## config.mk

```make
export PLATFORM = ihp-sg13g2
export DESIGN_NAME = dmem_access_ctrl_flat
export DESIGN_NICKNAME = d
export VERILOG_FILES = /design/src/rtl/dmem_pkg.sv /design/src/rtl/dmem_access_ctrl_if.sv /design/src/rtl/dmem_lane_align.sv /design/src/rtl/dmem_access_ctrl.sv /design/src/flat_wrapper.sv
export SDC_FILE = /design/constraint.sdc
export NUM_CORES = 1
export LEC_CHECK = 0
export ABC_AREA = 1
export BUFFER_PORTS_ARGS = -buffer_cell sg13g2_buf_2
export CAP_MARGIN = 20
export CORE_AREA = 18 18 180 183
export DETAILED_ROUTE_END_ITERATION = 10
export DIE_AREA = 0 0 198 201
export PLACE_DENSITY = 0.68
export SKIP_CTS_REPAIR_TIMING = 1
export SLEW_MARGIN = 20
export SYNTH_ARGS = -nofsm -noshare
export SYNTH_HDL_FRONTEND = slang
export SYNTH_SLANG_ARGS = --single-unit
export TNS_END_PERCENT = 20
```

## constraint.sdc

```tcl
create_clock -name clk -period 1.5 [get_ports clk]
set_clock_uncertainty 0.2 [all_clocks]
set_input_delay 0.3 -clock clk [delete_from_list [all_inputs] [get_ports clk]]
set_output_delay 0.3 -clock clk [all_outputs]
set_load 0.02 [all_outputs]
```

## src/rtl/dmem_pkg.sv

```systemverilog
// Shared types and constants for the data-memory access controller.
// Holds the FSM state type, funct3 encodings and the alignment rule.
package dmem_pkg;

  typedef enum logic [1:0] {
    IDLE   = 2'd0,
    ACCESS = 2'd1,
    DONE   = 2'd2
  } dmem_state_t;

  localparam logic [2:0] F3_LB  = 3'b000;
  localparam logic [2:0] F3_LH  = 3'b001;
  localparam logic [2:0] F3_LW  = 3'b010;
  localparam logic [2:0] F3_LBU = 3'b100;
  localparam logic [2:0] F3_LHU = 3'b101;

  localparam logic [3:0] MASK_W = 4'b1111;

  // Encodings 011/110/111 fall into the word case and need word alignment.
  function automatic logic is_misaligned(input logic [2:0] fun3, input logic [1:0] addr_lo);
    case (fun3[1:0])
      2'b00:   return 1'b0;
      2'b01:   return addr_lo[0];
      default: return (addr_lo != 2'b00);
    endcase
  endfunction

endpackage

```

## src/rtl/dmem_access_ctrl_if.sv

```systemverilog
// Request/acknowledge bus between the access controller and data memory.
// The controller uses the master modport and the memory uses the slave modport.
interface dmem_access_ctrl_if #(
  parameter int XLEN = 32
);

  logic            mem_req_o;
  logic            mem_we_o;
  logic [XLEN-1:0] mem_addr_o;
  logic [XLEN-1:0] mem_wdata_o;
  logic [3:0]      mem_wmask_o;
  logic            mem_ack_i;
  logic [XLEN-1:0] mem_rdata_i;

  modport master (
    output mem_req_o, mem_we_o, mem_addr_o, mem_wdata_o, mem_wmask_o,
    input  mem_ack_i, mem_rdata_i
  );

  modport slave (
    input  mem_req_o, mem_we_o, mem_addr_o, mem_wdata_o, mem_wmask_o,
    output mem_ack_i, mem_rdata_i
  );

endinterface

```

## src/rtl/dmem_lane_align.sv

```systemverilog
// Byte-lane steering: store mask/data replication and load extract/extend.
// Purely combinational; the store and load paths are independent.
module dmem_lane_align
  import dmem_pkg::*;
#(
  parameter int XLEN = 32
) (
  input  logic [2:0]      st_fun3,
  input  logic [1:0]      st_addr_lo,
  input  logic [XLEN-1:0] st_wdata,
  output logic [3:0]      st_wmask,
  output logic [XLEN-1:0] st_wdata_lanes,
  output logic            st_misaligned,
  input  logic [2:0]      ld_fun3,
  input  logic [1:0]      ld_addr_lo,
  input  logic [XLEN-1:0] ld_rdata,
  output logic [XLEN-1:0] ld_data
);

  logic [XLEN-1:0] ld_shifted;

  assign st_misaligned = is_misaligned(st_fun3, st_addr_lo);
  assign ld_shifted    = ld_rdata >> {ld_addr_lo, 3'b000};

  always_comb begin
    st_wmask       = MASK_W;
    st_wdata_lanes = st_wdata;
    case (st_fun3[1:0])
      2'b00: begin
        st_wmask       = 4'b0001 << st_addr_lo;
        st_wdata_lanes = {4{st_wdata[7:0]}};
      end
      2'b01: begin
        st_wmask       = 4'b0011 << st_addr_lo;
        st_wdata_lanes = {2{st_wdata[15:0]}};
      end
      default: ;
    endcase
  end

  // Word accesses are always aligned, so the shifted word equals the raw word.
  always_comb begin
    ld_data = ld_shifted;
    case (ld_fun3)
      F3_LB:   ld_data = {{(XLEN-8){ld_shifted[7]}}, ld_shifted[7:0]};
      F3_LH:   ld_data = {{(XLEN-16){ld_shifted[15]}}, ld_shifted[15:0]};
      F3_LBU:  ld_data = {{(XLEN-8){1'b0}}, ld_shifted[7:0]};
      F3_LHU:  ld_data = {{(XLEN-16){1'b0}}, ld_shifted[15:0]};
      default: ;
    endcase
  end

endmodule

```

## src/rtl/dmem_access_ctrl.sv

```systemverilog
// Sequences one load/store from execute into a req/ack data-memory transaction,
// stalling the pipeline until it completes and then pulsing valid or error.
module dmem_access_ctrl
  import dmem_pkg::*;
#(
  parameter int XLEN      = 32,
  parameter int FUNCTION3 = 3,
  parameter int TIMEOUT   = 255
) (
  input  logic                 clk,
  input  logic                 rst_n,
  input  logic                 load_i,
  input  logic                 store_i,
  input  logic [FUNCTION3-1:0] fun3_i,
  input  logic [XLEN-1:0]      addr_i,
  input  logic [XLEN-1:0]      wdata_i,
  dmem_access_ctrl_if.master   mem,
  output logic                 stall_o,
  output logic                 dm_valid_o,
  output logic [XLEN-1:0]      load_data_o,
  output logic                 err_o
);

  localparam logic [7:0] TIMEOUT_LAST = 8'(TIMEOUT - 1);

  dmem_state_t     state, state_next;
  logic [7:0]      cnt;
  logic [2:0]      fun3_q;
  logic [1:0]      addr_lo_q;
  logic            is_load_q;
  logic            err_q;

  logic            start;
  logic            start_ok;
  logic            start_bad;
  logic            ack_take;
  logic            timeout_hit;
  logic [3:0]      st_wmask;
  logic [XLEN-1:0] st_wdata_lanes;
  logic            st_misaligned;
  logic [XLEN-1:0] ld_data;

  assign start = load_i | store_i;

  dmem_lane_align #(.XLEN(XLEN)) u_lane_align (
    .st_fun3        (fun3_i[2:0]),
    .st_addr_lo     (addr_i[1:0]),
    .st_wdata       (wdata_i),
    .st_wmask       (st_wmask),
    .st_wdata_lanes (st_wdata_lanes),
    .st_misaligned  (st_misaligned),
    .ld_fun3        (fun3_q),
    .ld_addr_lo     (addr_lo_q),
    .ld_rdata       (mem.mem_rdata_i),
    .ld_data        (ld_data)
  );

  // An ack on the final allowed cycle takes priority over the timeout.
  always_comb begin
    state_next  = state;
    start_ok    = 1'b0;
    start_bad   = 1'b0;
    ack_take    = 1'b0;
    timeout_hit = 1'b0;
    case (state)
      IDLE: begin
        if (start) begin
          state_next = st_misaligned ? DONE : ACCESS;
          start_ok   = !st_misaligned;
          start_bad  = st_misaligned;
        end
      end
      ACCESS: begin
        if (mem.mem_ack_i) begin
          ack_take   = 1'b1;
          state_next = DONE;
        end else if (cnt == TIMEOUT_LAST) begin
          timeout_hit = 1'b1;
          state_next  = DONE;
        end
      end
      DONE:    state_next = IDLE;
      default: state_next = IDLE;
    endcase
  end

  assign stall_o    = rst_n && (((state == IDLE) && start) || (state == ACCESS));
  assign dm_valid_o = (state == DONE) && is_load_q && !err_q;
  assign err_o      = (state == DONE) && err_q;

  always_ff @(posedge clk or negedge rst_n) begin
    if (!rst_n) begin
      state           <= IDLE;
      cnt             <= 8'd0;
      fun3_q          <= 3'd0;
      addr_lo_q       <= 2'd0;
      is_load_q       <= 1'b0;
      err_q           <= 1'b0;
      load_data_o     <= '0;
      mem.mem_req_o   <= 1'b0;
      mem.mem_we_o    <= 1'b0;
      mem.mem_addr_o  <= '0;
      mem.mem_wdata_o <= '0;
      mem.mem_wmask_o <= 4'd0;
    end else begin
      state <= state_next;
      if (state == ACCESS) begin
        cnt <= cnt + 8'd1;
      end
      if (start_ok) begin
        cnt             <= 8'd0;
        fun3_q          <= fun3_i[2:0];
        addr_lo_q       <= addr_i[1:0];
        is_load_q       <= load_i;
        err_q           <= 1'b0;
        mem.mem_req_o   <= 1'b1;
        mem.mem_we_o    <= !load_i;
        mem.mem_addr_o  <= {addr_i[XLEN-1:2], 2'b00};
        mem.mem_wdata_o <= st_wdata_lanes;
        mem.mem_wmask_o <= load_i ? 4'd0 : st_wmask;
      end
      if (start_bad) begin
        is_load_q <= load_i;
        err_q     <= 1'b1;
      end
      if (ack_take) begin
        mem.mem_req_o <= 1'b0;
        load_data_o   <= ld_data;
      end
      if (timeout_hit) begin
        mem.mem_req_o <= 1'b0;
        err_q         <= 1'b1;
      end
    end
  end

endmodule
```

## src/flat_wrapper.sv

```systemverilog
// flat-port wrapper written by rule: the top's interface ports become plain ports
module dmem_access_ctrl_flat import dmem_pkg::*;
#(
  parameter int XLEN      = 32,
  parameter int FUNCTION3 = 3,
  parameter int TIMEOUT   = 255
)
  (clk, rst_n, load_i, store_i, fun3_i, addr_i, wdata_i, stall_o, dm_valid_o, load_data_o, err_o, mem_mem_req_o, mem_mem_we_o, mem_mem_addr_o, mem_mem_wdata_o, mem_mem_wmask_o, mem_mem_ack_i, mem_mem_rdata_i);
  dmem_access_ctrl_if #(.XLEN(XLEN)) mem_i ();
  input  logic clk;
  input  logic rst_n;
  input  logic load_i;
  input  logic store_i;
  input  logic [FUNCTION3-1:0] fun3_i;
  input  logic [XLEN-1:0] addr_i;
  input  logic [XLEN-1:0] wdata_i;
  output logic stall_o;
  output logic dm_valid_o;
  output logic [XLEN-1:0] load_data_o;
  output logic err_o;
  output wire logic [$bits(mem_i.mem_req_o)-1:0] mem_mem_req_o;
  output wire logic [$bits(mem_i.mem_we_o)-1:0] mem_mem_we_o;
  output wire logic [$bits(mem_i.mem_addr_o)-1:0] mem_mem_addr_o;
  output wire logic [$bits(mem_i.mem_wdata_o)-1:0] mem_mem_wdata_o;
  output wire logic [$bits(mem_i.mem_wmask_o)-1:0] mem_mem_wmask_o;
  input wire logic [$bits(mem_i.mem_ack_i)-1:0] mem_mem_ack_i;
  input wire logic [$bits(mem_i.mem_rdata_i)-1:0] mem_mem_rdata_i;
  assign mem_mem_req_o = mem_i.mem_req_o;
  assign mem_mem_we_o = mem_i.mem_we_o;
  assign mem_mem_addr_o = mem_i.mem_addr_o;
  assign mem_mem_wdata_o = mem_i.mem_wdata_o;
  assign mem_mem_wmask_o = mem_i.mem_wmask_o;
  assign mem_i.mem_ack_i = mem_mem_ack_i;
  assign mem_i.mem_rdata_i = mem_mem_rdata_i;
  dmem_access_ctrl #(.XLEN(XLEN), .FUNCTION3(FUNCTION3), .TIMEOUT(TIMEOUT)) u_core (.clk(clk), .rst_n(rst_n), .load_i(load_i), .store_i(store_i), .fun3_i(fun3_i), .addr_i(addr_i), .wdata_i(wdata_i), .mem(mem_i), .stall_o(stall_o), .dm_valid_o(dm_valid_o), .load_data_o(load_data_o), .err_o(err_o));
endmodule
```

# Word-level counts from Yosys, hierarchy flattened
# Index checks and enable logic that the tools add are counted.
# classes
add_sub_neg	1
multipliers	0
div_mod_pow	0
order_cmp	0
eq_ne	9
shift	3
mux	29
n_bitwise	1
n_reduce_logical	18
# op_table
operator	n
32-bit one-hot mux with 4 select lines	1
32-bit one-hot mux with 2 select lines	1
32-bit by 5-bit right shift with 32-bit output	1
1-bit 2-to-1 mux	17
8-bit 2-to-1 mux	2
8-bit by 1-bit adder with 8-bit output, second input constant	1
8-bit equality test, second input constant	1
2-bit 2-to-1 mux	4
4-bit one-hot mux with 2 select lines	1
3-bit equality test, second input constant	2
2-bit nonzero test	3
3-bit nonzero test	2
1-bit logical AND	5
2-bit by 1-bit equality test with 1-bit output, second input constant	2
2-bit logical NOT	2
4-bit 2-to-1 mux	1
2-bit one-hot mux with 2 select lines	1
1-bit by 2-bit left shift with 4-bit output, first input constant	1
2-bit by 2-bit left shift with 4-bit output, first input constant	1
3-bit by 1-bit equality test with 1-bit output, second input constant	1
1-bit logical NOT	3
3-bit logical NOT	1
3-bit by 2-bit inequality test with 1-bit output, second input constant	1
2-bit equality test, second input constant	1
other kinds (5)	5
# totals
register_bits	117
latch_bits	0
ramBits	0
mem_bits_ro	0
in_bits	104
word_cells	73
mem_count	0

# Logic depth before layout (Yosys ltp)
# Gate-level depths: netlist (run 1).
# depth
word_depth	8
mapped_depth	11
ltp_nobuf	8

# Modules after synthesis
# From an unflattened synthesis (run 1), not the netlist that was laid out.
# unflattened
hier_cells	696
hier_area_um2	10898.8
# modules_own_cells
module	n_inst	cells_per_inst	area_each_um2	seq_area_each_um2
dmem_access_ctrl	1	453	8796.2	5731.7
dmem_lane_align	1	243	2102.6	0.0

# Least setup slack after synthesis (run 1)
# No wires, ideal clock.
# synth_path
path_type	input-to-reg
startpoint	input port fun3_i[0]
endpoint	register, netlist name u_core.mem.mem_wdata_o[10]
arrival_time_ps	1006
slack_ps	172
path_stages	10
path_buffers	4
cell_sequence	inv_1 > nor2_2 > buf_8 > nand2_2 > nand2_2 > nor2_2 > buf_4 > buf_8 > buf_8 > mux2_1
# synth_via
elab_chain_cells	5
word_cells_on_any_way	7
cone_classes	1 x eq/ne; 4 x mux; 2 x reduce/logical
# synth_lines
element	line	rtl
start: declaration	flat_wrapper.sv:14	input logic [FUNCTION3-1:0] fun3_i;
2-bit by 1-bit equality test with 1-bit output / 2-bit logical NOT (equally long branches)	dmem_pkg.sv:21, dmem_lane_align.sv:28	
1-bit one-hot mux with 2 select lines	dmem_pkg.sv:21	case (fun3[1:0])
1-bit logical NOT	dmem_access_ctrl.sv:69	start_ok = !st_misaligned;
1-bit 2-to-1 mux	dmem_access_ctrl.sv:67	if (start) begin
1-bit 2-to-1 mux	dmem_access_ctrl.sv:65	case (state)
# Several ways; a longest one is shown, not always the timed one.
# A chain may end at the register's enable or synchronous reset.

# Final worst setup path (run 1)
# layout_path
startpoint	register u_core.state[0]
endpoint	output port stall_o
# layout_via
elab_chain_cells	4
word_cells_on_any_way	5
cone_classes	1 x eq/ne; 4 x reduce/logical
# layout_lines
element	line	rtl
start: declaration	dmem_access_ctrl.sv:26	dmem_state_t state, state_next;
start signal: assignment	dmem_access_ctrl.sv:106	state <= state_next;
2-bit logical NOT	dmem_access_ctrl.sv:87	assign stall_o = rst_n && (((state == IDLE) && start) || (state == ACCESS));
1-bit logical AND	dmem_access_ctrl.sv:87	
1-bit logical OR (*)	dmem_access_ctrl.sv:87	
1-bit logical AND (*)	dmem_access_ctrl.sv:87	
end: declaration	flat_wrapper.sv:17	output logic stall_o;
# Every way passes the cells marked *; elsewhere a longest branch is shown, timed or not.

==> flow_metrics.py, run 1 <==
metrics = {
    "cts": {
        "cts.clk_slew.worst_paths_ns": 0.02,
        "cts.path.max_buffers": 3,
        "cts_max_level": 5,
        "cts_tree": "done",
        "cts.sinks": 117,
        "cts-root-buf": "buf_8",
        "clk_latency_ns": 0.36,
        "cts_buffers": 49,
    },
    "worst_setup_path": {
        "rrSetupSlack_ns": 0.15,
        "crit_required_ns": 1.00,
        "r2r-start": "u_core.addr_lo_q[0]",
        "start_kind": "flip-flop",
        "arrival_ns": 0.97,
        "cp_num_buf_inv": 2,
        "r2r_cells": 8,
        "regToRegEndpoint": "u_core.load_data_o[13]",
        "path_class": "reg2out",
        "cp-startpoint": "u_core.state[0]",
        "path_max_fanout": 4,
        "cp_slowest_stage_delay_ns": 0.20,
        "path_cells": "nor2_2, o21ai_1, buf_2, a21oi_2, buf_8",
        "cp_top_family": "flip-flops",
        "critPathCaptureType": "output pin",
        "cpMaxStageDelayCell": "dfrbpq_2",
    },
    "timing": {
        "whs_ns": 0.0112,
        "hold_viol": 0,
        "post-route-period-util_pct": 97.7,
        "drv_fanout": 1,
        "slew_viol_final": 0,
        "relSlewSlack_pct": 89.7,
        "fmax_ghz": 0.682,
        "min_period_ns": 1.47,
        "tightest_slew_ns": 0.258,
        "setup-violations-final": 0,
    },
    "global_routing": {
        "grt_pass1_vias": 5429,
        "grt_max_degree": 17,
        "grt_pass1_wl_mm": 36.9,
        "track_usage_pct": 8.22,
        "grt_antenna_before_repair": 0,
        "grt_overflow_total": 0,
    },
    "synthesis": {
        "synth_top_area_cell": "dfrbpq_1",
        "syn_inst": 616,
        "synth.avg_cell_area_um2": 17.1,
        "ys_seq_area_share_pct": 54.4,
        "ys_ff_latch": 117,
        "synthFlopType": "dfrbpq_1",
        "synth.yosys.warnings": 1,
        "synth_area_leaders": "dfrbpq_1 54%, mux2_1 8.1%, a21oi_1 6.9%",
        "synth_area_mm2": 0.0105,
        "synth_top_area_share_pct": 54.4,
        "synth_cell_types": 28,
    },
    "min_path": {
        "min-delay-start": "wdata_i[25]",
        "hp-class": "in2reg",
        "holdPathEnd": "u_core.mem.mem_wdata_o[25]",
        "holdPathStages": 5,
    },
    "final_layout": {
        "diodes": 0,
        "syn2layout_area_growth_pct": 45.0,
        "nets": 1086,
        "layoutNonFillerInstCount": 991,
        "drive_above_1_share_pct": 33.1,
    },
    "routing": {
        "ant_nets": 0,
        "metal3_length_mm": 12.0,
        "drcViolationCount": 0,
        "maxUsedRoutingLayer": "Metal4",
        "drtPass1Iterations": 4,
        "vias_per_cell": 5.45,
        "first_iter_violations": 245,
        "via_count": 5397,
        "wirelength_mm": 26.4,
        "wirelength_metal2_mm": 14.1,
        "wl_per_cell_um": 26.6,
        "metal4_length_um": 348,
    },
    "die": {
        "io_pins": 209,
        "dieArea_mm2": 0.0398,
        "n_tap_cell": 0,
        "core.rowCount": 43,
        "core_mm2": 0.0263,
        "die_w_um": 198,
        "die_y_um": 201,
        "initial_core_util_pct": 40.1,
    },
    "power_and_ir_drop": {
        "power_density_mw_per_mm2": 1050,
        "ir_worst_vdd_uv": 12300,
        "power.leakage_nw": 819,
    },
    "placement": {
        "placed_cells": 870,
        "io_buffer_count": 206,
        "post-dp-hpwl_mm": 19.9,
        "globalplace.congestion": 0.584,
    },
    "outcome": {
        "status": "complete, but fails checks",
        "violations": "fanout limit",
    },
    "job": {
        "maxCapViolations": 0,
    },
}
[registers in the layout (all words and copies together), names as in the netlist, 2 cells and up]
name,cells
u_core.mem.mem_wmask_o,4
u_core.fun3_q,3
u_core.load_data_o,32
u_core.mem.mem_wdata_o,32
u_core.state,2
u_core.cnt,8
u_core.mem.mem_addr_o,30
u_core.addr_lo_q,2
[area by class of cell]
cell class                      count  area (um^2)
Timing Repair Buffer              351         3640
Clock inverter                     11         59.9
Tie cell                            2         14.5
Inverter                           40          263
Fill cell                        1389        11000
Multi-Input combinational cell    421         4060
Sequential cell                   117         5740
Clock buffer                       49         1500
[Yosys cell counts, types with 2 or more instances]
cell type    n
buf_4        9
nand2_1     69
nor2b_2     10
inv_1       31
dfrbpq_1   117
nor3_1      11
buf_8        8
nor2_1      91
buf_1       10
nand3_1     12
nand2b_1     7
a21oi_1     80
nor2_2      14
o21ai_1     52
nand2_2      8
inv_2        5
buf_2       10
mux2_1      47
inv_8        2
nor2b_1     14
inv_4        2
[layout by cell type (no fill, tap or decap), types with 10 or more instances in the layout]
master | Yosys | final
buf_1 | 10 | 61
dfrbpq_1 | 117 | 114
nor2_2 | 14 | 15
inv_1 | 31 | 42
buf_2 | 10 | 219
o21ai_1 | 52 | 52
nor2_1 | 91 | 90
nor2b_1 | 14 | 14
nor3_1 | 11 | 11
buf_16 | 0 | 16
dlygate4sd3_1 | 0 | 58
a21oi_1 | 80 | 79
buf_8 | 8 | 41
mux2_1 | 47 | 47
nand3_1 | 12 | 12
nor2b_2 | 10 | 10
nand2_1 | 69 | 69
[cell families after synthesis]
group,share of synthesized area (%)
AND/OR/NAND/NOR,18.8
other,0.0689
AO/OA/AOI/OAI,11.6
flip-flops,54.4
buffers and inverters,7.08
multiplexers,8.09
[tightest hold or removal path: stages]
cell and delay [ns]:
buf_2 0.06, nand2_1 0.03, nand2_1 0.05, a21oi_1 0.05, a21oi_1 0.05
[metal layers]
layer	vias to the layer above	track usage (%)
Metal1	2863	-
Metal2	2462	19.4
Metal3	72	14.0
Metal4	0	0.0907
Metal5	-	0
[how the worst max path moves through the flow]
stage	to	slack (ns)	cells after the start
6_report	stall_o	0.03	5
4_1_cts	stall_o	-0.11	5
3_5_place_dp	u_core.mem.mem_addr_o[17]	0.002	7
5_1_grt	stall_o	-0.04	5
2_1_floorplan	u_core.mem.mem_wdata_o[10]	0.17	10
3_3_place_gp	u_core.mem.mem_addr_o[15]	0.05	7
[report_power, final]
group	internal, W	switching (W)	total, W
clock	0.00317	0.00124	0.00442
combinational	0.00212	0.00264	0.00476
sequential	0.00626	0.000578	0.00683
total	0.0116	0.00446	0.0160
[per-stage QoR]
| stage | power [W] | area, um^2 | worst slack (ns) | setup TNS, ns | util [%] |
|---|---|---|---|---|---|
| 2_1_floorplan | 0.00961 | 10500 | 0.172 | 0 | - |
| 3_3_place_gp | 0.0114 | 12700 | 0.0507 | 0 | 48.3 |
| 3_5_place_dp | 0.0115 | 12700 | 0.00238 | 0 | 48.3 |
| 4_1_cts | 0.0159 | 14300 | -0.115 | -0.115 | 54.3 |
| 5_1_grt | 0.0168 | 15300 | -0.0378 | -0.0378 | 58.1 |
| 6_report | 0.0160 | 15300 | 0.0344 | 0 | 58.1 |
Note: power is estimated with default switching activity, not from simulation.
==> run 2: changes to the inputs <==
--- a/config.mk
+++ b/config.mk
@@ -5,12 +5,12 @@
 export SDC_FILE = /design/constraint.sdc
 export NUM_CORES = 1
 export LEC_CHECK = 0
-export ABC_AREA = 1
 export BUFFER_PORTS_ARGS = -buffer_cell sg13g2_buf_2
 export CAP_MARGIN = 20
-export CORE_AREA = 18 18 180 183
+export CORE_AREA = 18 18 178 181
 export DETAILED_ROUTE_END_ITERATION = 10
-export DIE_AREA = 0 0 198 201
+export DIE_AREA = 0 0 196 199
+export GPL_ROUTABILITY_DRIVEN = 0
 export PLACE_DENSITY = 0.68
 export SKIP_CTS_REPAIR_TIMING = 1
 export SLEW_MARGIN = 20
==> flow_metrics.py, run 2 <==
metrics = {
    "outcome": {
        "status": "complete, but fails checks",
        "violations": "fanout limit",
    },
    "synthesis": {
        "synth.yosys.warnings": 1,
        "ys_ff_latch": 117,
        "synth_area_mm2": 0.0103,
        "syn_inst": 486,
        "synth_cell_types": 32,
        "synth_common_cells": "117 x dfrbpq_1, 113 x mux2_1, 36 x nand2_1, 24 x a22oi_1, 22 x a21oi_1",
        "synthFlopType": "dfrbpq_1",
        "synth.most_common_cell": "dfrbpq_1",
        "ys_seq_area_share_pct": 55.8,
        "synth_top_area_share_pct": 55.8,
        "synth_area_leaders": "dfrbpq_1 56%, mux2_1 20%, nand2_1 2.5%",
        "synth_top_area_cell": "dfrbpq_1",
        "synth.avg_cell_area_um2": 21.1,
    },
    "placement": {
        "io_buffer_count": 206,
        "post-dp-hpwl_mm": 19.2,
        "placed_cells": 729,
        "pre_cts_slack_ns": -0.0110,
    },
    "routing": {
        "via_count": 4825,
        "metal4_length_um": 641,
        "metal3_length_mm": 11.4,
        "wl_per_cell_um": 30.4,
        "wirelength_metal2_mm": 13.5,
        "ant_nets": 0,
        "vias_per_cell": 5.74,
        "drcViolationCount": 0,
        "first_iter_violations": 209,
        "wirelength_mm": 25.6,
        "drtPass1Iterations": 4,
    },
    "final_layout": {
        "layoutNonFillerInstCount": 841,
        "layout_common_cells": "219 x buf_2, 115 x dfrbpq_1, 113 x mux2_1",
        "syn2layout_area_growth_pct": 43.7,
        "nets": 936,
        "top_regs": "u_core.load_data_o (32), u_core.mem.mem_wdata_o (32), u_core.mem.mem_addr_o (30)",
        "mostFrequentLayoutCell": "buf_2",
        "diodes": 0,
        "drive_above_1_share_pct": 34.6,
    },
    "worst_setup_path": {
        "crit_cells": 3,
        "r2r_cells": 7,
        "arrival_ns": 0.97,
        "rrSetupSlack_ns": 0.12,
        "regToRegEndpoint": "u_core.load_data_o[3]",
        "cp_slowest_stage_delay_ns": 0.20,
        "cp_num_buf_inv": 2,
        "cpMaxStageDelayCell": "dfrbpq_2",
        "path_max_fanout": 7,
        "cp_top_family": "buffers and inverters",
        "r2r-start": "u_core.addr_lo_q[0]",
        "critPathCaptureType": "output pin",
        "crit_required_ns": 1.00,
        "start_kind": "flip-flop",
        "path_class": "reg2out",
        "path_cells": "buf_8, nor4_1, buf_2",
    },
    "die": {
        "die_w_um": 196,
        "io_pins": 209,
        "core.rowCount": 42,
        "die_y_um": 199,
        "core_mm2": 0.0253,
        "initial_core_util_pct": 40.6,
        "n_tap_cell": 0,
        "dieArea_mm2": 0.0390,
    },
    "timing": {
        "hold_viol": 0,
        "setup-violations-final": 0,
        "drv_fanout": 1,
        "finalSetupTns_ns": 0,
        "grt_setup_unrepaired": "yes",
        "slew_viol_final": 0,
        "whs_ns": 0.00788,
        "relSlewSlack_pct": 84.6,
        "fmax_ghz": 0.681,
        "tightest_slew_ns": 0.387,
        "timing.final.ws_setup_ns": 0.0317,
        "post-route-period-util_pct": 97.9,
        "min_period_ns": 1.47,
    },
    "cts": {
        "cts_tree": "done",
        "cts.sinks": 117,
        "cts_max_level": 5,
        "cts.path.max_buffers": 3,
        "cts_buffers": 49,
        "cts-root-buf": "buf_8",
        "cts.clk_slew.worst_paths_ns": 0.02,
        "clk_latency_ns": 0.36,
    },
    "global_routing": {
        "track_usage_pct": 8.13,
        "grt_pass1_wl_mm": 36.2,
        "grt_max_degree": 17,
        "grt_pass1_vias": 5018,
        "grt_overflow_total": 0,
        "grt_antenna_before_repair": 0,
    },
    "min_path": {
        "holdPathStages": 3,
        "min-delay-start": "mem_mem_rdata_i[28]",
        "hp-class": "in2reg",
        "holdPathEnd": "u_core.load_data_o[28]",
    },
    "job": {
        "maxCapViolations": 0,
    },
    "power_and_ir_drop": {
        "ir_worst_vdd_uv": 20600,
        "power.leakage_nw": 798,
        "power_w": 0.0155,
        "power_density_mw_per_mm2": 1050,
    },
}
-- run 2: cell types whose count changed after synthesis, moves of 10 or more --
cell	delta
nor2_1	-76
o21ai_1	-35
nand2_1	-33
or2_1	+10
nor2_2	-14
a21oi_1	-58
a22oi_1	+24
mux2_1	+66
inv_1	-13
-- run 2: area by class of cell --
| class | instances | area (um^2) |
|---|---|---|
| clock buffers | 49 | 1500 |
| clock inverters | 11 | 59.9 |
| fillers | 1270 | 10500 |
| inverters | 19 | 107 |
| multi-input cells | 313 | 3970 |
| flip-flops and latches | 117 | 5740 |
| tie cells | 2 | 14.5 |
| repair buffers | 330 | 3380 |
-- run 2: worst reg2reg max path, delay by kind of cell, from the launching register on --
| family | cells | stage delay [ns] |
|---|---|---|
| buffers and inverters | 3 | 0.44 |
| and+or+nand+nor | 1 | 0.06 |
| DFF | 1 | 0.27 |
| AOI/OAI and AO/OA | 2 | 0.16 |
| muxes | 1 | 0.13 |
-- run 2: logic make-up after synthesis --
| logic type | share of synthesized area (%) |
|---|---|
| AND/OR/NAND/NOR | 10.2 |
| XOR/XNOR | 1.13 |
| buffers and inverters | 5.62 |
| AO/OA/AOI/OAI | 6.90 |
| flip-flops | 55.8 |
| multiplexers | 20.3 |
| other | 0.0707 |
-- run 2: power breakdown --
group	internal (W)	switching [W]
combinational	0.00220	0.00218
clock	0.00317	0.00123
sequential	0.00614	0.000568
-- run 2: routing by layer --
| layer | up-vias | GRT usage (%) | share of wire [%] |
|---|---|---|---|
| Metal1 | 2492 | - | - |
| Metal2 | 2233 | 19.6 | 53 |
| Metal3 | 100 | 13.6 | 45 |
| Metal4 | 0 | 0 | 2.5 |
| Metal5 | - | 0 | 0 |
-- run 2: per-stage QoR --
step | util [%] | instance area [um^2]
after floorplan | - | 10300
after global placement | 48.8 | 12300
after detailed placement | 48.8 | 12300
after CTS | 55.0 | 13900
after global routing | 58.4 | 14800
final | 58.4 | 14800
-- run 2: worst max-delay path by stage --
stage | endpoint | from | slack, ns
4_1_cts | stall_o | u_core.state[0] | -0.12
3_5_place_dp | u_core.mem.mem_addr_o[31] | addr_i[0] | -0.01
2_1_floorplan | u_core.mem.mem_addr_o[10] | load_i | 0.19
5_1_grt | dm_valid_o | u_core.state[0] | -0.05
6_report | dm_valid_o | u_core.state[0] | 0.03
3_3_place_gp | u_core.mem.mem_wdata_o[8] | addr_i[0] | 0.008
==> run 3: changes to the inputs <==
--- a/config.mk
+++ b/config.mk
@@ -5,13 +5,14 @@
 export SDC_FILE = /design/constraint.sdc
 export NUM_CORES = 1
 export LEC_CHECK = 0
+export ABC_CLOCK_PERIOD_IN_PS = 1500
 export BUFFER_PORTS_ARGS = -buffer_cell sg13g2_buf_2
 export CAP_MARGIN = 20
 export CORE_AREA = 18 18 178 181
 export DETAILED_ROUTE_END_ITERATION = 10
 export DIE_AREA = 0 0 196 199
 export GPL_ROUTABILITY_DRIVEN = 0
-export PLACE_DENSITY = 0.68
+export PLACE_DENSITY = 0.69
 export SKIP_CTS_REPAIR_TIMING = 1
 export SLEW_MARGIN = 20
 export SYNTH_ARGS = -nofsm -noshare
==> flow_metrics.py, run 3 (synthesis gave the netlist of run 2 again) <==
metrics = {
    "cts": {
        "cts_buffers": 49,
        "cts_tree": "done",
        "cts_max_level": 5,
        "cts-root-buf": "buf_8",
        "cts.path.max_buffers": 3,
        "cts.clk_slew.worst_paths_ns": 0.02,
        "clk_latency_ns": 0.36,
        "cts.sinks": 117,
    },
    "timing": {
        "fmax_ghz": 0.678,
        "drv_fanout": 1,
        "min_period_ns": 1.48,
        "relSlewSlack_pct": 86.4,
        "hold_viol": 0,
        "setup-violations-final": 0,
        "post-route-period-util_pct": 98.4,
        "whs_ns": 0.0188,
        "timing.final.ws_setup_ns": 0.0242,
        "slew_viol_final": 0,
        "tightest_slew_ns": 0.341,
    },
    "final_layout": {
        "syn2layout_area_growth_pct": 45.7,
        "diodes": 0,
        "drive_above_1_share_pct": 34.8,
        "stdcell_area_mm2": 0.0150,
        "mostFrequentLayoutCell": "buf_2",
        "nets": 948,
        "layoutNonFillerInstCount": 853,
        "fill_cells": 1246,
        "layout_common_cells": "224 x buf_2, 115 x dfrbpq_1, 113 x mux2_1",
        "top_regs": "u_core.load_data_o (32), u_core.mem.mem_wdata_o (32), u_core.mem.mem_addr_o (30)",
    },
    "min_path": {
        "min-delay-start": "wdata_i[25]",
        "hp-class": "in2reg",
    },
    "placement": {
        "post-dp-hpwl_mm": 19.6,
        "placed_cells": 733,
        "place_area_mm2": 0.0124,
        "pre_cts_slack_ns": -0.0432,
        "io_buffer_count": 206,
    },
    "worst_setup_path": {
        "cp_slowest_stage_delay_ns": 0.20,
        "critPathCaptureType": "output pin",
        "path_cells": "inv_2, o21ai_1, buf_2, a21oi_2, buf_8",
        "cpMaxStageDelayCell": "dfrbpq_2",
        "arrival_ns": 0.98,
        "crit_required_ns": 1.00,
        "cp_top_family": "buffers and inverters",
        "cp-startpoint": "u_core.state[1]",
        "cp_num_buf_inv": 3,
        "start_kind": "flip-flop",
        "path_class": "reg2out",
        "path_max_fanout": 4,
        "r2r-start": "u_core.addr_lo_q[0]",
    },
    "die": {
        "io_pins": 209,
        "n_tap_cell": 0,
        "dieArea_mm2": 0.0390,
        "die_w_um": 196,
        "core_mm2": 0.0253,
        "initial_core_util_pct": 40.6,
        "die_y_um": 199,
        "core.rowCount": 42,
    },
    "power_and_ir_drop": {
        "power_density_mw_per_mm2": 1050,
        "power_w": 0.0156,
        "power.leakage_nw": 795,
        "ir_worst_vdd_uv": 7940,
    },
    "routing": {
        "vias_per_cell": 5.80,
        "first_iter_violations": 204,
        "ant_nets": 0,
        "via_count": 4950,
        "wirelength_mm": 26.9,
        "drcViolationCount": 0,
        "wl_per_cell_um": 31.5,
        "drtPass1Iterations": 4,
    },
    "global_routing": {
        "grt_pass1_vias": 5033,
        "track_usage_pct": 8.39,
        "grt_pass1_wl_mm": 36.9,
        "grt_antenna_before_repair": 0,
        "grt_max_degree": 17,
        "grt_overflow_total": 0,
    },
    "outcome": {
        "status": "complete, but fails checks",
        "violations": "fanout limit",
    },
    "job": {
        "maxCapViolations": 0,
    },
}
-- run 3: path summary, 6_finish.rpt --
| path | to | slack [ns] | cells after the start |
|---|---|---|---|
| min in group asynchronous | u_core.load_data_o[30] | 0.10 | 2 |
| worst min-delay path | u_core.mem.mem_wdata_o[25] | 0.02 | 4 |
| max in group asynchronous | u_core.mem.mem_addr_o[30] | 0.68 | 2 |
| worst max register to register | u_core.load_data_o[2] | 0.11 | 7 |
| worst max-delay path | stall_o | 0.02 | 5 |
| worst min register to register | u_core.load_data_o[9] | 0.09 | 2 |
-- run 3: worst register-to-register path: stages (launching register included) --
cell	delay [ns]
dfrbpq_1	0.27
buf_8	0.13
buf_2	0.13
buf_1	0.17
nor2b_1	0.06
a21oi_1	0.09
o21ai_1	0.09
mux2_1	0.13
-- run 3: routing by layer --
| metal | up-vias | track usage, % | wire (um) |
|---|---|---|---|
| Metal3 | 114 | 13.8 | 11700 |
| Metal2 | 2315 | 20.6 | 14300 |
| Metal1 | 2521 | - | - |
| Metal4 | 0 | 0 | 788 |
| Metal5 | - | 0 | 0 |
-- run 3: area by class of cell --
type | instances | area (um^2) | area share [%]
Clock buffer | 49 | 1500 | 10.0
Timing Repair Buffer | 342 | 3580 | 23.9
Multi-Input combinational cell | 313 | 3970 | 26.5
Inverter | 19 | 107 | 0.715
Tie cell | 2 | 14.5 | 0.0970
Clock inverter | 11 | 59.9 | 0.400
Sequential cell | 117 | 5740 | 38.3
-- run 3: through the flow --
| stage | utilization [%] | TNS, ns |
|---|---|---|
| 2_1_floorplan | - | 0 |
| 3_3_place_gp | 49.1 | -0.0113 |
| 3_5_place_dp | 49.1 | -0.922 |
| 4_1_cts | 55.3 | -0.200 |
| 5_1_grt | 59.2 | -0.0362 |
| 6_report | 59.2 | 0 |
-- run 3: power by group --
group	switching (W)	internal (W)	total, W
sequential	0.000565	0.00614	0.00671
clock	0.00125	0.00318	0.00442
combinational	0.00226	0.00225	0.00451
total	0.00407	0.0116	0.0156
